==> src/rtl/msg_seq_pkg.sv <==
// Shared types and width helpers for the multi-channel message frame sequencer.
package msg_seq_pkg;

  typedef enum logic [1:0] {
    ST_IDLE = 2'd0,
    ST_ARM  = 2'd1,
    ST_RUN  = 2'd2,
    ST_DONE = 2'd3
  } seq_state_e;

  localparam int unsigned FRAME_CNT_W = 16;

  // Bits needed to index 0..n-1 (never less than 1).
  function automatic int unsigned idx_width(input int unsigned n);
    return (n <= 1) ? 1 : $clog2(n);
  endfunction

  // Bits needed to hold the value n itself (never less than 1).
  function automatic int unsigned val_width(input int unsigned n);
    return (n < 1) ? 1 : $clog2(n + 1);
  endfunction

endpackage

==> src/rtl/msg_code_phase_add.sv <==
// Per-channel chip address: (chip + offset) mod PCODE_LEN, registered; forced to 0 when not enabled.
module msg_code_phase_add
  #(parameter int unsigned PCODE_LEN = 40920,
    parameter int unsigned AW        = 16)
  (input  logic          clk,
   input  logic          rst,
   input  logic          en,
   input  logic [AW-1:0] chip,
   input  logic [AW-1:0] off,
   output logic [AW-1:0] addr_o);

  localparam logic [AW:0] LEN_S = PCODE_LEN[AW:0];

  logic [AW:0]   sum;
  logic [AW:0]   wrapped;
  logic [AW-1:0] addr_d;
  logic [AW-1:0] addr_q;

  // Both operands are below PCODE_LEN, so one conditional subtract suffices.
  always_comb begin
    sum     = {1'b0, chip} + {1'b0, off};
    wrapped = (sum >= LEN_S) ? (sum - LEN_S) : sum;
    addr_d  = en ? wrapped[AW-1:0] : '0;
  end

  always_ff @(posedge clk or negedge rst) begin
    if (!rst) addr_q <= '0;
    else      addr_q <= addr_d;
  end

  assign addr_o = addr_q;

endmodule

==> src/rtl/msg_frame_sequencer.sv <==
// Multi-channel P-code/message addressing with frame accounting, burst mode and PPS stretcher.
// Optional: MSG_SEQ_PPS_RESYNC_EN makes sys_pps in RUN realign the counters and flag sync_err.
module msg_frame_sequencer
  import msg_seq_pkg::*;
  #(parameter int unsigned PCODE_LEN     = 40920,
    parameter int unsigned PCODE_REPEATS = 10,
    parameter int unsigned MESSAGE_LEN   = 120,
    parameter int unsigned NUM_CH        = 4,
    parameter int unsigned PPS_WIDTH     = 4092000,
    localparam int unsigned AW = idx_width(PCODE_LEN),
    localparam int unsigned MW = idx_width(MESSAGE_LEN))
  (input  logic                   clk,
   input  logic                   rst,
   input  logic                   sys_time_sync_done,
   input  logic                   sys_pps,
   input  logic                   dac_valid,
   input  logic                   ch_offset_wr,
   input  logic [NUM_CH*AW-1:0]   ch_code_offset,
   input  logic                   burst_mode,
   input  logic [7:0]             burst_frames,
   output logic [NUM_CH*AW-1:0]   pcode_addr_o,
   output logic [MW-1:0]          msg_addr_o,
   output logic                   frame_start,
   output logic [FRAME_CNT_W-1:0] frame_count,
   output logic                   busy,
   output logic                   cfg_err,
   output logic                   sync_err,
   output logic                   pps_out);

  localparam int unsigned RW = idx_width(PCODE_REPEATS);
  localparam int unsigned PW = val_width(PPS_WIDTH);
  localparam logic [AW-1:0] CHIP_LAST = AW'(PCODE_LEN - 1);
  localparam logic [RW-1:0] REP_LAST  = RW'(PCODE_REPEATS - 1);
  localparam logic [MW-1:0] BIT_LAST  = MW'(MESSAGE_LEN - 1);

  seq_state_e             state_q, state_d;
  logic [AW-1:0]          chip_q, chip_d;
  logic [RW-1:0]          rep_q, rep_d;
  logic [MW-1:0]          bit_q, bit_d;
  logic [FRAME_CNT_W-1:0] fc_q, fc_d;
  logic                   fs_q, fs_d;
  logic                   cfg_err_q, cfg_err_d;
  logic                   sync_err_q, sync_err_d;
  logic [PW-1:0]          pps_cnt_q, pps_cnt_d;
  logic [NUM_CH*AW-1:0]   shadow_q, shadow_d;
  logic [NUM_CH*AW-1:0]   act_q, act_d;
  logic [MW-1:0]          msg_addr_q, msg_addr_d;
  logic [FRAME_CNT_W-1:0] burst_max;
  logic                   offset_bad;

  always_comb begin
    state_d    = state_q;
    chip_d     = chip_q;
    rep_d      = rep_q;
    bit_d      = bit_q;
    fc_d       = fc_q;
    fs_d       = 1'b0;
    cfg_err_d  = 1'b0;
    sync_err_d = 1'b0;
    pps_cnt_d  = pps_cnt_q;
    shadow_d   = shadow_q;
    act_d      = act_q;
    msg_addr_d = (state_q == ST_RUN) ? bit_q : '0;
    burst_max  = (burst_frames == 8'd0) ? FRAME_CNT_W'(1) : FRAME_CNT_W'(burst_frames);

    offset_bad = 1'b0;
    for (int unsigned k = 0; k < NUM_CH; k++) begin
      if (32'(ch_code_offset[k*AW +: AW]) >= PCODE_LEN) offset_bad = 1'b1;
    end
    if (ch_offset_wr) begin
      if (offset_bad) cfg_err_d = 1'b1;
      else            shadow_d  = ch_code_offset;
    end

    if (sys_pps && (state_q != ST_IDLE)) pps_cnt_d = PW'(PPS_WIDTH);
    else if (pps_cnt_q != '0)            pps_cnt_d = pps_cnt_q - PW'(1);

    if (!sys_time_sync_done) begin
      state_d = ST_IDLE;
      chip_d  = '0;
      rep_d   = '0;
      bit_d   = '0;
      fc_d    = '0;
    end else begin
      unique case (state_q)
        ST_IDLE: state_d = ST_ARM;
        ST_ARM, ST_DONE: begin
          if (sys_pps) begin
            state_d = ST_RUN;
            chip_d  = '0;
            rep_d   = '0;
            bit_d   = '0;
            fc_d    = '0;
            act_d   = shadow_q;
          end
        end
        ST_RUN: begin
`ifdef MSG_SEQ_PPS_RESYNC_EN
          if (sys_pps) begin
            sync_err_d = (chip_q != '0) || (rep_q != '0) || (bit_q != '0);
            chip_d     = '0;
            rep_d      = '0;
            bit_d      = '0;
          end else
`endif
          if (dac_valid) begin
            if (chip_q != CHIP_LAST) chip_d = chip_q + AW'(1);
            else begin
              chip_d = '0;
              if (rep_q != REP_LAST) rep_d = rep_q + RW'(1);
              else begin
                rep_d = '0;
                if (bit_q != BIT_LAST) bit_d = bit_q + MW'(1);
                else begin
                  bit_d = '0;
                  fs_d  = 1'b1;
                  fc_d  = fc_q + FRAME_CNT_W'(1);
                  act_d = shadow_q;
                  if (burst_mode && ((fc_q + FRAME_CNT_W'(1)) == burst_max)) state_d = ST_DONE;
                end
              end
            end
          end
        end
      endcase
    end
  end

  always_ff @(posedge clk or negedge rst) begin
    if (!rst) begin
      state_q    <= ST_IDLE;
      chip_q     <= '0;
      rep_q      <= '0;
      bit_q      <= '0;
      fc_q       <= '0;
      fs_q       <= 1'b0;
      cfg_err_q  <= 1'b0;
      sync_err_q <= 1'b0;
      pps_cnt_q  <= '0;
      shadow_q   <= '0;
      act_q      <= '0;
      msg_addr_q <= '0;
    end else begin
      state_q    <= state_d;
      chip_q     <= chip_d;
      rep_q      <= rep_d;
      bit_q      <= bit_d;
      fc_q       <= fc_d;
      fs_q       <= fs_d;
      cfg_err_q  <= cfg_err_d;
      sync_err_q <= sync_err_d;
      pps_cnt_q  <= pps_cnt_d;
      shadow_q   <= shadow_d;
      act_q      <= act_d;
      msg_addr_q <= msg_addr_d;
    end
  end

  for (genvar k = 0; k < NUM_CH; k++) begin : g_ch
    msg_code_phase_add #(.PCODE_LEN(PCODE_LEN), .AW(AW)) u_add (
      .clk    (clk),
      .rst    (rst),
      .en     (state_q == ST_RUN),
      .chip   (chip_q),
      .off    (act_q[k*AW +: AW]),
      .addr_o (pcode_addr_o[k*AW +: AW])
    );
  end

  assign msg_addr_o  = msg_addr_q;
  assign frame_start = fs_q;
  assign frame_count = fc_q;
  assign busy        = (state_q == ST_RUN);
  assign cfg_err     = cfg_err_q;
  assign sync_err    = sync_err_q;
  assign pps_out     = (pps_cnt_q != '0);

endmodule

==> config.mk <==
export PLATFORM = asap7
export DESIGN_NAME = msg_frame_sequencer
export DESIGN_NICKNAME = d
export VERILOG_FILES = /design/src/rtl/msg_seq_pkg.sv /design/src/rtl/msg_code_phase_add.sv /design/src/rtl/msg_frame_sequencer.sv
export SDC_FILE = /design/constraint.sdc
export NUM_CORES = 1
export LEC_CHECK = 0
export ABC_AREA = 1
export BUFFER_PORTS_ARGS = -buffer_cell BUFx2_ASAP7_75t_R
export CORE_UTILIZATION = 49
export CORNER = WC
export DETAILED_ROUTE_END_ITERATION = 8
export PLACE_DENSITY_LB_ADDON = 0.05
export SYNTH_ARGS = -nofsm -noshare
export SYNTH_HDL_FRONTEND = slang
export SYNTH_HIERARCHICAL = 1
export SYNTH_MINIMUM_KEEP_SIZE = 0
export SYNTH_SLANG_ARGS = --single-unit
==> constraint.sdc <==
# times in ps, capacitances in fF
create_clock -name clk -period 985 [get_ports clk]
set_input_delay 197 -clock clk [delete_from_list [all_inputs] [get_ports clk]]
set_output_delay 197 -clock clk [all_outputs]
set_load 0.5 [all_outputs]
Word level (Yosys, flattened, before mapping)

Cells that the tools add are included.

Flip-flop bits (word level): 268
Input bits: 79
Output and inout bits: 92
Logic and storage cells: 134

Add/subtract/negate cells: 13
Order comparisons: 8
Equality and inequality tests: 19
Multiplexer cells: 62
Bitwise operators: 1
Reduce and logical (&&, ||, !) cells: 16

Operator list:

| kind                     | count |
|---|---|
| $mux W64                 | 5 |
| $mux W16                 | 17 |
| $pmux W64 S2             | 1 |
| $add A16 B16 Y17         | 4 |
| $ge A17 B16 Y1 const B   | 4 |
| $ge A16 B16 Y1 const B   | 4 |
| $pmux W16 S2             | 2 |
| $sub A16 B16 Y16 const B | 4 |
| $mux W7                  | 7 |
| $mux W22                 | 2 |
| $add A16 B1 Y16 const B  | 2 |
| $reduce_bool A22 Y1      | 1 |
| $sub A22 B1 Y22 const B  | 1 |
| $mux W4                  | 5 |
| $ne A3 B3 Y1 const B     | 6 |
| $eq A16 B8 Y1            | 1 |
| $ne A16 B16 Y1 const B   | 1 |
| $mux W2                  | 7 |
| $pmux W7 S2              | 1 |
| $mux W1                  | 12 |
| $reduce_and A6 Y1        | 2 |
| $ne A2 B2 Y1 const B     | 5 |
| $logic_not A8 Y1         | 1 |
| $mux W8                  | 1 |
| 19 further kinds         | 23 |

Logic depth before layout (Yosys ltp)

Gate-level depths: netlist of the first run.

Word-level depth: 11
Mapped depth: 18
Gate-level depth less buffers: 17

Modules after synthesis

Netlist of the first run, hierarchy kept.

By module, submodules not included:

| module              | times used | cells each | area each (um^2) | seq. area each (um^2) |
|---|---|---|---|---|
| msg_frame_sequencer | 1          | 1157       | 157.814          | 77.332 |
| msg_code_phase_add  | 4          | 323        | 38.054           | 6.065 |

Least setup slack after synthesis of the first run

Ideal clock, no wire load.

Path type: register to register
From: reg chip_q[4]
To: reg g_ch[0].u_add.addr_q[15]
Library setup time: 41.2 ps
Data arrival time: 678.3 ps
Required time: 943.8 ps
Setup slack: 265.6 ps
Cell stages (with the launch flop): 15
Path buffers: 1
Period minus slack after synthesis: 719.4 ps
Cell sequence: DFFASRHQNx1 -> INVx1 -> XNOR2x2 -> NOR2x2 -> NOR2x1 -> AOI21x1 -> XOR2x2 -> NAND2x1 -> NOR3x2 -> INVx3 -> NOR3x1 -> AOI21x1 -> BUFx6f -> NAND2x1 -> AOI21x1

Longest elaborated chain between the ends: 4
Elaborated cells on any way between the ends: 5
Classes of those cells: add/sub: 2; order compare: 1; mux: 2

Ends and longest elaborated chain:

| item                                               | line                       | text |
|---|---|---|
| start, declared                                    | msg_frame_sequencer.sv:37  | `logic [AW-1:0] chip_q, chip_d;` |
| start signal, assigned                             | msg_frame_sequencer.sv:145 | `chip_q <= chip_d;` |
| $add A16 B16 Y17 *                                 | msg_code_phase_add.sv:21   | `sum = {1'b0, chip} + {1'b0, off};` |
| $sub A16 B16 Y16 or $ge A17 B16 Y1 (tied branches) | msg_code_phase_add.sv:22   | `wrapped = (sum >= LEN_S) ? (sum - LEN_S) : sum;` |
| $mux W16 *                                         | msg_code_phase_add.sv:22   |  |
| $mux W16 *                                         | msg_code_phase_add.sv:23   | `addr_d = en ? wrapped[AW-1:0] : '0;` |
| net g_ch[0].u_add.addr_d[15]                       | msg_code_phase_add.sv:16   | `logic [AW-1:0] addr_d;` |
| end signal, assigned                               | msg_code_phase_add.sv:28   | `else addr_q <= addr_d;` |
| end, declared                                      | msg_code_phase_add.sv:17   | `logic [AW-1:0] addr_q;` |

Mark *: on every way through the listed nets, which the timed path passes. The rest lies on a longest branch.
A chain may end at the register's enable or synchronous reset.

Worst setup path after layout of the first run

From: reg chip_q[1]
To: reg g_ch[0].u_add.addr_q[3]

Same word-level chain as after synthesis.

==> flow_summary.ini, run 1 <==
[sta]
tns_ps = 0
fmaxAchievable_mhz = 1180
slew_headroom_pct = 8.918
hold-worst-slack_ps = 69.11
drv_slew = 0
setup_slack_ps = 137.4
tightest_slew_ps = 291.5
post-route-period-util_pct = 86.05
hold_viol_final = 0
rsz0062_at_grt = false
fin_crit_ps = 847.6
skew_ps = 16.23
finalSetupViolCount = 0

[setup_path]
critPathKind = reg -> reg
path_max_fanout = 12
end_kind = flip-flop
crit_path_start_kind = flip-flop
arrival_ps = 937
required_ps = 1075

[clocking]
cts_buffers = 18
cts_sinks = 268
cts_setup_buffers = 0
clk_path_buf_depth = 3
cts-root-buf = BUFx8
cts_hold_buffers = 0
tritoncts = built
post_cts_resized = 0
path_clk_slew_ps = 23
worstSkewPairLatency_ps = 133
cts_htree_levels = 1

[yosys]
ys_ff_latch = 268
yosys.cell_types.count = 43
postSynthCellCount = 2449
async_reset_ff_share_pct = 100.0
syn_area_per_cell_um2 = 0.1266
ys.flop_type = DFFASRHQNx1
seq_area_frac_synth_pct = 32.77
syn_area_um2 = 310.0
synth_area_leaders = DFFASRHQNx1, OAI21x1, NOR2x1
yosys_warnings = 36
yosysTopAreaCellShare_pct = 32.77
synth_top_area_cell = DFFASRHQNx1

[route]
wl_um = 6124
avgViaCountPerCell = 6.538
firstDrtPassIters = 3
final_antenna_net_count = 0
first_iter_violations = 353
drc = 0
vias = 20280
drt-wirelength-per-cell_um = 1.974

[place]
dp_slack_ps = 140.9
place_hpwl_um = 4871
place_area_um2 = 337.2
numPortBuffers = 169
gp_congestion = 0.5666

[global_routing]
grt_pass1_wl_um = 9831
gr-total-overflow = 0
m2_usage_pct = 25.11
busiest_layer = M2
m4_usage_pct = 1.826
track_usage_pct = 10.14
use_m3_pct = 21.12
grt_pass1_vias = 19200
grt_max_degree = 82

[cells_and_area]
drive_above_1_share_pct = 21.80
area_delta_synth_final_pct = 11.02
final_util_pct = 55.18
fin_area_um2 = 344.2
finish.net_count = 2942
antenna_cells = 0

[floorplanning]
die-area_um2 = 737.3
rows = 92
core_um2 = 623.7
fp.dieW_um = 27.15
die_h_um = 27.15
io-pin-count = 171
start_util_pct = 49.71

[power_and_ir_drop]
power_density_nw_per_um2 = 3164
vdd_ir_drop_max_v = 0.001516
p_leak_uw = 3.422

[min_path]
hold_path_class = in -> async

[status]
status = complete, no violations

[flow_run]
cap_violations = 0
## Yosys cell counts (33+ instances only)
library cell / count
BUFx2: 44
INVx1: 489
NAND2x2: 57
AND3x1: 34
AOI21x1: 178
NOR2x2: 47
XNOR2x2: 48
XOR2x2: 144
NOR2x1: 293
DFFASRHQNx1: 268
OAI21x1: 254
NAND2x1: 243
AO21x1: 122
AND2x2: 33
## path summary, 6_finish.rpt
kind / start / endpoint / slack [ps] / depth (start not counted)
min reg2reg: bit_q[6] / bit_q[6] / 95 / 1
max in group asynchronous: rst / act_q[11] / 671 / 2
max: chip_q[1] / g_ch[0].u_add/addr_o[3] / 137 / 13
max reg2reg: chip_q[1] / g_ch[0].u_add/addr_o[3] / 137 / 13
min in group clk: ch_code_offset[2] / shadow_q[2] / 94 / 3
min: rst / g_ch[3].u_add/addr_o[11] / 69 / 1
## cells in the final DEF (no fill, tap or decap), types with 5 or more instances in the layout
cell type    count
INVx1          488
NOR2x1         293
DFFASRHQNx1    268
TIEHIx1        268
OAI21x1        254
NAND2x1        243
AOI21x1        178
BUFx2          176
XOR2x2         144
AO21x1         121
NAND2x2         57
XNOR2x2         48
NOR2x2          47
AND3x1          34
AND2x2          33
NAND3x1         23
OA21x2          21
OR3x1           17
BUFx16f         16
INVx2           15
NOR3x1          12
OR2x2           12
AOI211x1        12
BUFx3            9
INVx3            8
INVx4            7
AND4x1           6
OR4x1            5
AO32x1           5
## stage by stage
step / total power [uW] / instances
floorplan: 830.6 / 2712
global placement: 888.3 / 3070
detailed placement: 893.8 / 3070
CTS: 1097 / 3102
global route: 1138 / 3102
finish: 1089 / 3102
## critical path: stages, from the launching register on
cell,delay [ps]
DFFASRHQNx1,113
INVx1,137
FAx1,94
INVx1,37
NAND3x1,28
AOI21x1,36
XOR2x2,57
NAND2x1,37
NOR3x2,48
INVx3,28
NOR3x1,23
AOI21x1,96
NOR2x1,46
NOR2x1,23
## state kept, by name, summed over array words and instances, names as in the netlist
register and count:
frame_count 16, chip_q 16, act_q 64, bit_q 7, state_q 2, frame_start 1
cfg_err 1, shadow_q 64, pps_cnt_q 22, msg_addr_o 7, g_ch.u_add/addr_o 64, rep_q 4
## power breakdown
| part | total (uW) | switching, uW | leakage (uW) | internal [uW] |
|---|---|---|---|---|
| Sequential | 299 | 29.2 | 0.554 | 270 |
| Clock | 203 | 95.3 | 0.147 | 107 |
| Combinational | 587 | 363 | 2.72 | 221 |
| Total | 1090 | 488 | 3.42 | 598 |
## routing by layer
| metal | routed length, um | vias to the layer above |
|---|---|---|
| M7 | 0 | - |
| M6 | 0 | 0 |
| M5 | 99 | 2 |
| M4 | 445 | 104 |
| M3 | 3041 | 745 |
| M2 | 2537 | 11380 |
| M1 | - | 8046 |
## cells by family after synthesis
family / synth area share (%)
simple gates: 25.56
flops: 32.77
fa+ha+maj: 0.4327
xor+xnor: 10.38
compound gates: 21.47
other cells: 0.08465
buf+inv: 9.297
## final cells by class
| class | count | area, um^2 |
|---|---|---|
| timing repair buffer | 192 | 14.70 |
| multi-input combinational | 1597 | 179.4 |
| clock buffer | 23 | 6.211 |
| sequential | 268 | 101.6 |
| tie | 269 | 11.77 |
| fill | 3407 | 279.5 |
| tap | 231 | 6.736 |
| clock inverter | 9 | 0.8019 |
| inverter | 513 | 23.04 |
No activity file was read; power rests on OpenSTA's default activity.
==> run 2: changes to the inputs <==
Settings changed: PLACE_DENSITY_LB_ADDON 0.05 to 0.25.
==> run 2 against run 1 <==
- non-clock buffer count is 2 higher
- flip-flop and latch count stayed put
- die area stayed put
- clock-buffer cell count is 3 higher
- sequential power barely moved
- critical path depth did not move
- clock power grew 2%
- critical path type unchanged
- critical endpoint is now g_ch[0].u_add/addr_o[9]
- largest power group unchanged
==> flow_summary.ini, run 2 (synthesis gave the netlist of run 1 again) <==
[setup_path]
crit_path_end = g_ch[0].u_add/addr_o[9]
crit_path_start_kind = flip-flop
timing.critical_path.buf_inv = 3
end_kind = flip-flop
path_max_fanout = 12
arrival_ps = 929
required_ps = 1073
max_stage_delay_ps = 136
reg2reg_depth = 13
rr_endpoint = g_ch[0].u_add/addr_o[9]
crit_start = chip_q[1]
critPathKind = reg -> reg
path_cells = INVx1, FAx1, INVx1, NAND3x1, AOI21x1, XOR2x2, NAND2x1, NOR3x2, INVx3, NOR3x1, AOI21x1, OAI21x1, NOR2x2
r2r_setup_slack_ps = 144
r2r_start = chip_q[1]
cpMaxStageDelayCell = INVx1
crit_cells = 13
crit_family = buffers and inverters

[cells_and_area]
antenna_cells = 0
drive_above_1_share_pct = 21.86
finish.net_count = 2944
area_delta_synth_final_pct = 11.26
multi_input_area_um2 = 179.4
final_util_pct = 55.30
final-seq-area_um2 = 101.6
nFillCells = 3249
layout_common_cells = INVx1, NOR2x1, DFFASRHQNx1, TIEHIx1, OAI21x1
final_common_cell = INVx1

[floorplanning]
rows = 92
io-pin-count = 171
core_um2 = 623.7
die-area_um2 = 737.3
die_h_um = 27.15
fp.dieW_um = 27.15
start_util_pct = 49.71

[global_routing]
grt_pass1_vias = 19150
grt_max_degree = 87
gr-total-overflow = 0
grt_pass1_wl_um = 9691
track_usage_pct = 9.906

[clocking]
cts-root-buf = BUFx8
clk_path_buf_depth = 3
path_clk_slew_ps = 21
cts_hold_buffers = 0
cts_setup_buffers = 0
post_cts_resized = 0
cts_htree_levels = 1
cts_buffers = 18
cts_sinks = 268
worstSkewPairLatency_ps = 128
tritoncts = built

[sta]
skew_ps = 13.25
fmaxAchievable_mhz = 1188
hold_viol_final = 0
finalSetupViolCount = 0
drv_slew = 0
post-route-period-util_pct = 85.43
rsz0062_at_grt = false
fin_crit_ps = 841.5
tns_ps = 0
tightest_slew_ps = 303.8
slew_headroom_pct = 5.070

[route]
drc = 0
wl_um = 6012
m4_length_um = 528
final_antenna_net_count = 0
firstDrtPassIters = 4
avgViaCountPerCell = 6.576
first_iter_violations = 544
vias = 20410
drt-m2-wl_um = 2442
wl_m3_um = 2936
drt-wirelength-per-cell_um = 1.937

[power_and_ir_drop]
power_uw = 1096
p_leak_uw = 3.437
power_density_nw_per_um2 = 3179
vdd_ir_drop_max_v = 0.001350

[place]
place_hpwl_um = 4847
gp_congestion = 0.5912
numPortBuffers = 169

[min_path]
hold_path_class = in -> async

[flow_run]
cap_violations = 0

[status]
status = complete, no violations
run 2: how the worst min path moves through the flow:
stage	end	from	depth (start not counted)
global route	g_ch[3].u_add/addr_o[15]	rst	1
detailed placement	bit_q[6]	bit_q[6]	1
finish	g_ch[3].u_add/addr_o[15]	rst	1
global placement	bit_q[6]	bit_q[6]	1
CTS	g_ch[3].u_add/addr_o[15]	rst	1
floorplan	bit_q[6]	bit_q[6]	1
run 2: through the flow:
stage	cell area (um^2)	worst slack (ps)	std cells	hold slack, ps
after floorplan	321.5	265.6	2712	88.31
after global placement	337.4	170.9	3072	93.17
after detailed placement	337.4	150.4	3072	94.54
final	344.9	143.5	3104	81.90
after CTS	344.9	144.6	3104	84.05
after global routing	344.9	108.3	3104	82.68
run 2: power by group:
part           internal (uW)  switching (uW)  total (uW)
sequential               270            28.9         299
combinational            221             366         590
clock                    114            92.4         207
total                    605             488        1100
run 2: area by class of cell:
type	instances	share of cell area, %
Clock buffer	26	1.961
Clock inverter	6	0.2198
Inverter	513	6.678
Multi-Input combinational cell	1597	52.00
Sequential cell	268	29.45
Tap cell	231	1.953
Tie cell	269	3.411
Timing Repair Buffer	194	4.324
run 2: routing by layer:
metal  up-vias  global-route usage [%]  part of all wire, %
M1        8050                       -                    -
M7           -                       0                    0
M6           0                       0                    0
M4          85                   2.098                  8.8
M3         920                   20.11                   49
M2       11360                   24.90                   41
M5           0                   1.141                  1.7
==> run 3: changes to the inputs <==
Settings changed: CAP_MARGIN set to 25, GPL_TIMING_DRIVEN set to 0.
==> run 3 against run 2 <==
- critical path depth fell by 5
- clock-buffer cell count fell by 3
- sequential power about the same
- largest power group unchanged
- largest cell class unchanged
- design area grew 2.1%
- core utilization is 1.2 points higher
- non-clock buffer count rose by 57
- via count increased by 1.1%
==> flow_summary.ini, run 3 (synthesis gave the netlist of run 1 again) <==
[route]
drt-wirelength-per-cell_um = 1.919
vias = 20640
drc = 0
firstDrtPassIters = 4
first_iter_violations = 345
avgViaCountPerCell = 6.528
final_antenna_net_count = 0
wl_um = 6065

[setup_path]
crit_path_start_kind = flip-flop
timing.critical_path.buf_inv = 2
end_kind = output port
path_max_fanout = 7
arrival_ps = 635
max_stage_delay_ps = 114
required_ps = 788
cp_common_cell = NAND2x1
cpMaxStageDelayCell = DFFASRHQNx1
critPathKind = reg -> out
path_cells = AND3x1, NAND2x1, NOR3x1, AND4x1, NAND3x1, INVx1, NAND2x1, BUFx2
crit_family = simple AND/OR/NAND/NOR gates

[place]
dp.cells = 3120
numPortBuffers = 169
place_hpwl_um = 5013
gp_congestion = 0.5861

[sta]
rsz0062_at_grt = false
hold_viol_final = 0
drv_slew = 0
slew_headroom_pct = 3.477
fin_crit_ps = 832.2
post-route-period-util_pct = 84.48
hold-worst-slack_ps = 72.93
fmaxAchievable_mhz = 1202
tightest_slew_ps = 308.9
skew_ps = 12.07
finalSetupViolCount = 0

[cells_and_area]
final_common_cell = INVx1
layout_common_cells = INVx1, NOR2x1, DFFASRHQNx1, TIEHIx1, OAI21x1
fin_cells = 3161
multi_input_area_um2 = 179.3
antenna_cells = 0
final-seq-area_um2 = 101.6
finish.net_count = 3001
final_util_pct = 56.48
nFillCells = 3290
drive_above_1_share_pct = 23.41
area_delta_synth_final_pct = 13.62

[floorplanning]
io-pin-count = 171
start_util_pct = 49.71
rows = 92
die-area_um2 = 737.3
die_h_um = 27.15
core_um2 = 623.7
fp.dieW_um = 27.15

[clocking]
cts_hold_buffers = 0
cts-root-buf = BUFx8
tritoncts = built
clk_path_buf_depth = 3
cts_buffers = 18
path_clk_slew_ps = 25
worstSkewPairLatency_ps = 127
cts_htree_levels = 1
cts_sinks = 268
cts_setup_buffers = 0
post_cts_resized = 0

[power_and_ir_drop]
p_leak_uw = 3.633
switching_share_pct = 44.47
p_clk_share_pct = 18.8
p_seq_share_pct = 26.6
intPower_uw = 619.0
power_density_nw_per_um2 = 3183
vdd_ir_drop_max_v = 0.001320
p_switching_uw = 498.7
power_uw = 1121
comb_power_share_pct = 54.6

[global_routing]
grt_max_degree = 71
grt_pass1_vias = 19250
gr-total-overflow = 0
grt_pass1_wl_um = 9744
track_usage_pct = 10.01

[status]
status = complete, no violations

[flow_run]
cap_violations = 0

[min_path]
hold_path_class = in -> async
run 3: cell count changes in the layout (fill, tap and decap cells not counted), moves of 2 or more:
| cell | previous run | this run |
|---|---|---|
| INVx2 | 15 | 18 |
| BUFx2 | 181 | 212 |
| INVx3 | 7 | 4 |
| BUFx5 | 6 | 0 |
| INVx1 | 488 | 486 |
| BUFx6f | 5 | 22 |
| BUFx24 | 0 | 4 |
| BUFx3 | 3 | 9 |
| INVx5 | 1 | 3 |
run 3: path summary, 6_finish.rpt:
path / from / end / slack (ps) / cells after the start
max: pps_cnt_q[0] / pps_out / 153 / 8
max in group asynchronous: rst / pps_cnt_q[18] / 645 / 4
max reg2reg: chip_q[4] / g_ch[3].u_add/addr_o[10] / 168 / 14
min in group clk: bit_q[6] / bit_q[6] / 95 / 1
min reg2reg: bit_q[6] / bit_q[6] / 95 / 1
min: rst / g_ch[3].u_add/addr_o[15] / 73 / 1
run 3: worst reg2reg max path: stages, from the launching register on:
cell and delay, ps:
DFFASRHQNx1 109, INVx1 149, XNOR2x2 117, NOR2x2 22
NOR2x1 24, AOI21x1 42, XOR2x2 58, NAND2x1 39
NOR3x2 48, INVx3 28, NOR3x1 23, AOI21x1 35
BUFx6f 46, OAI21x1 26, NOR2x2 17
run 3: metal layers:
| metal | global-route usage (%) | wire [um] | vias up |
|---|---|---|---|
| M7 | 0 | 0 | - |
| M6 | 0 | 0 | 0 |
| M5 | 1.196 | 96 | 0 |
| M4 | 2.161 | 600 | 89 |
| M3 | 20.44 | 2978 | 964 |
| M2 | 24.98 | 2389 | 11420 |
| M1 | - | - | 8165 |
run 3: area by class of cell:
class | instances | share of cell area (%)
plain buffers | 65 | 1.656
clock buffers | 23 | 1.821
clock inverters | 9 | 0.4015
inverters | 513 | 6.539
multi-input cells | 1597 | 50.91
flip-flops and latches | 268 | 28.84
well taps | 231 | 1.912
tie cells | 269 | 3.340
repair buffers | 186 | 4.578
run 3: per-stage QoR:
step	area (um^2)	TNS [ps]	worst slack, ps
after floorplan	321.5	0	265.6
after global placement	340.6	-18697	-108.1
after detailed placement	343.1	0	172.4
after CTS	350.9	0	140.9
after global routing	352.3	0	120.6
final	352.3	0	152.8
run 3: power groups by stage:
stage	clock [uW]	combinational, uW	sequential, uW
floorplan	0	533	298
global placement	0	603	303
detailed placement	0	613	302
CTS	214	614	298
global route	222	645	301
finish	211	612	298
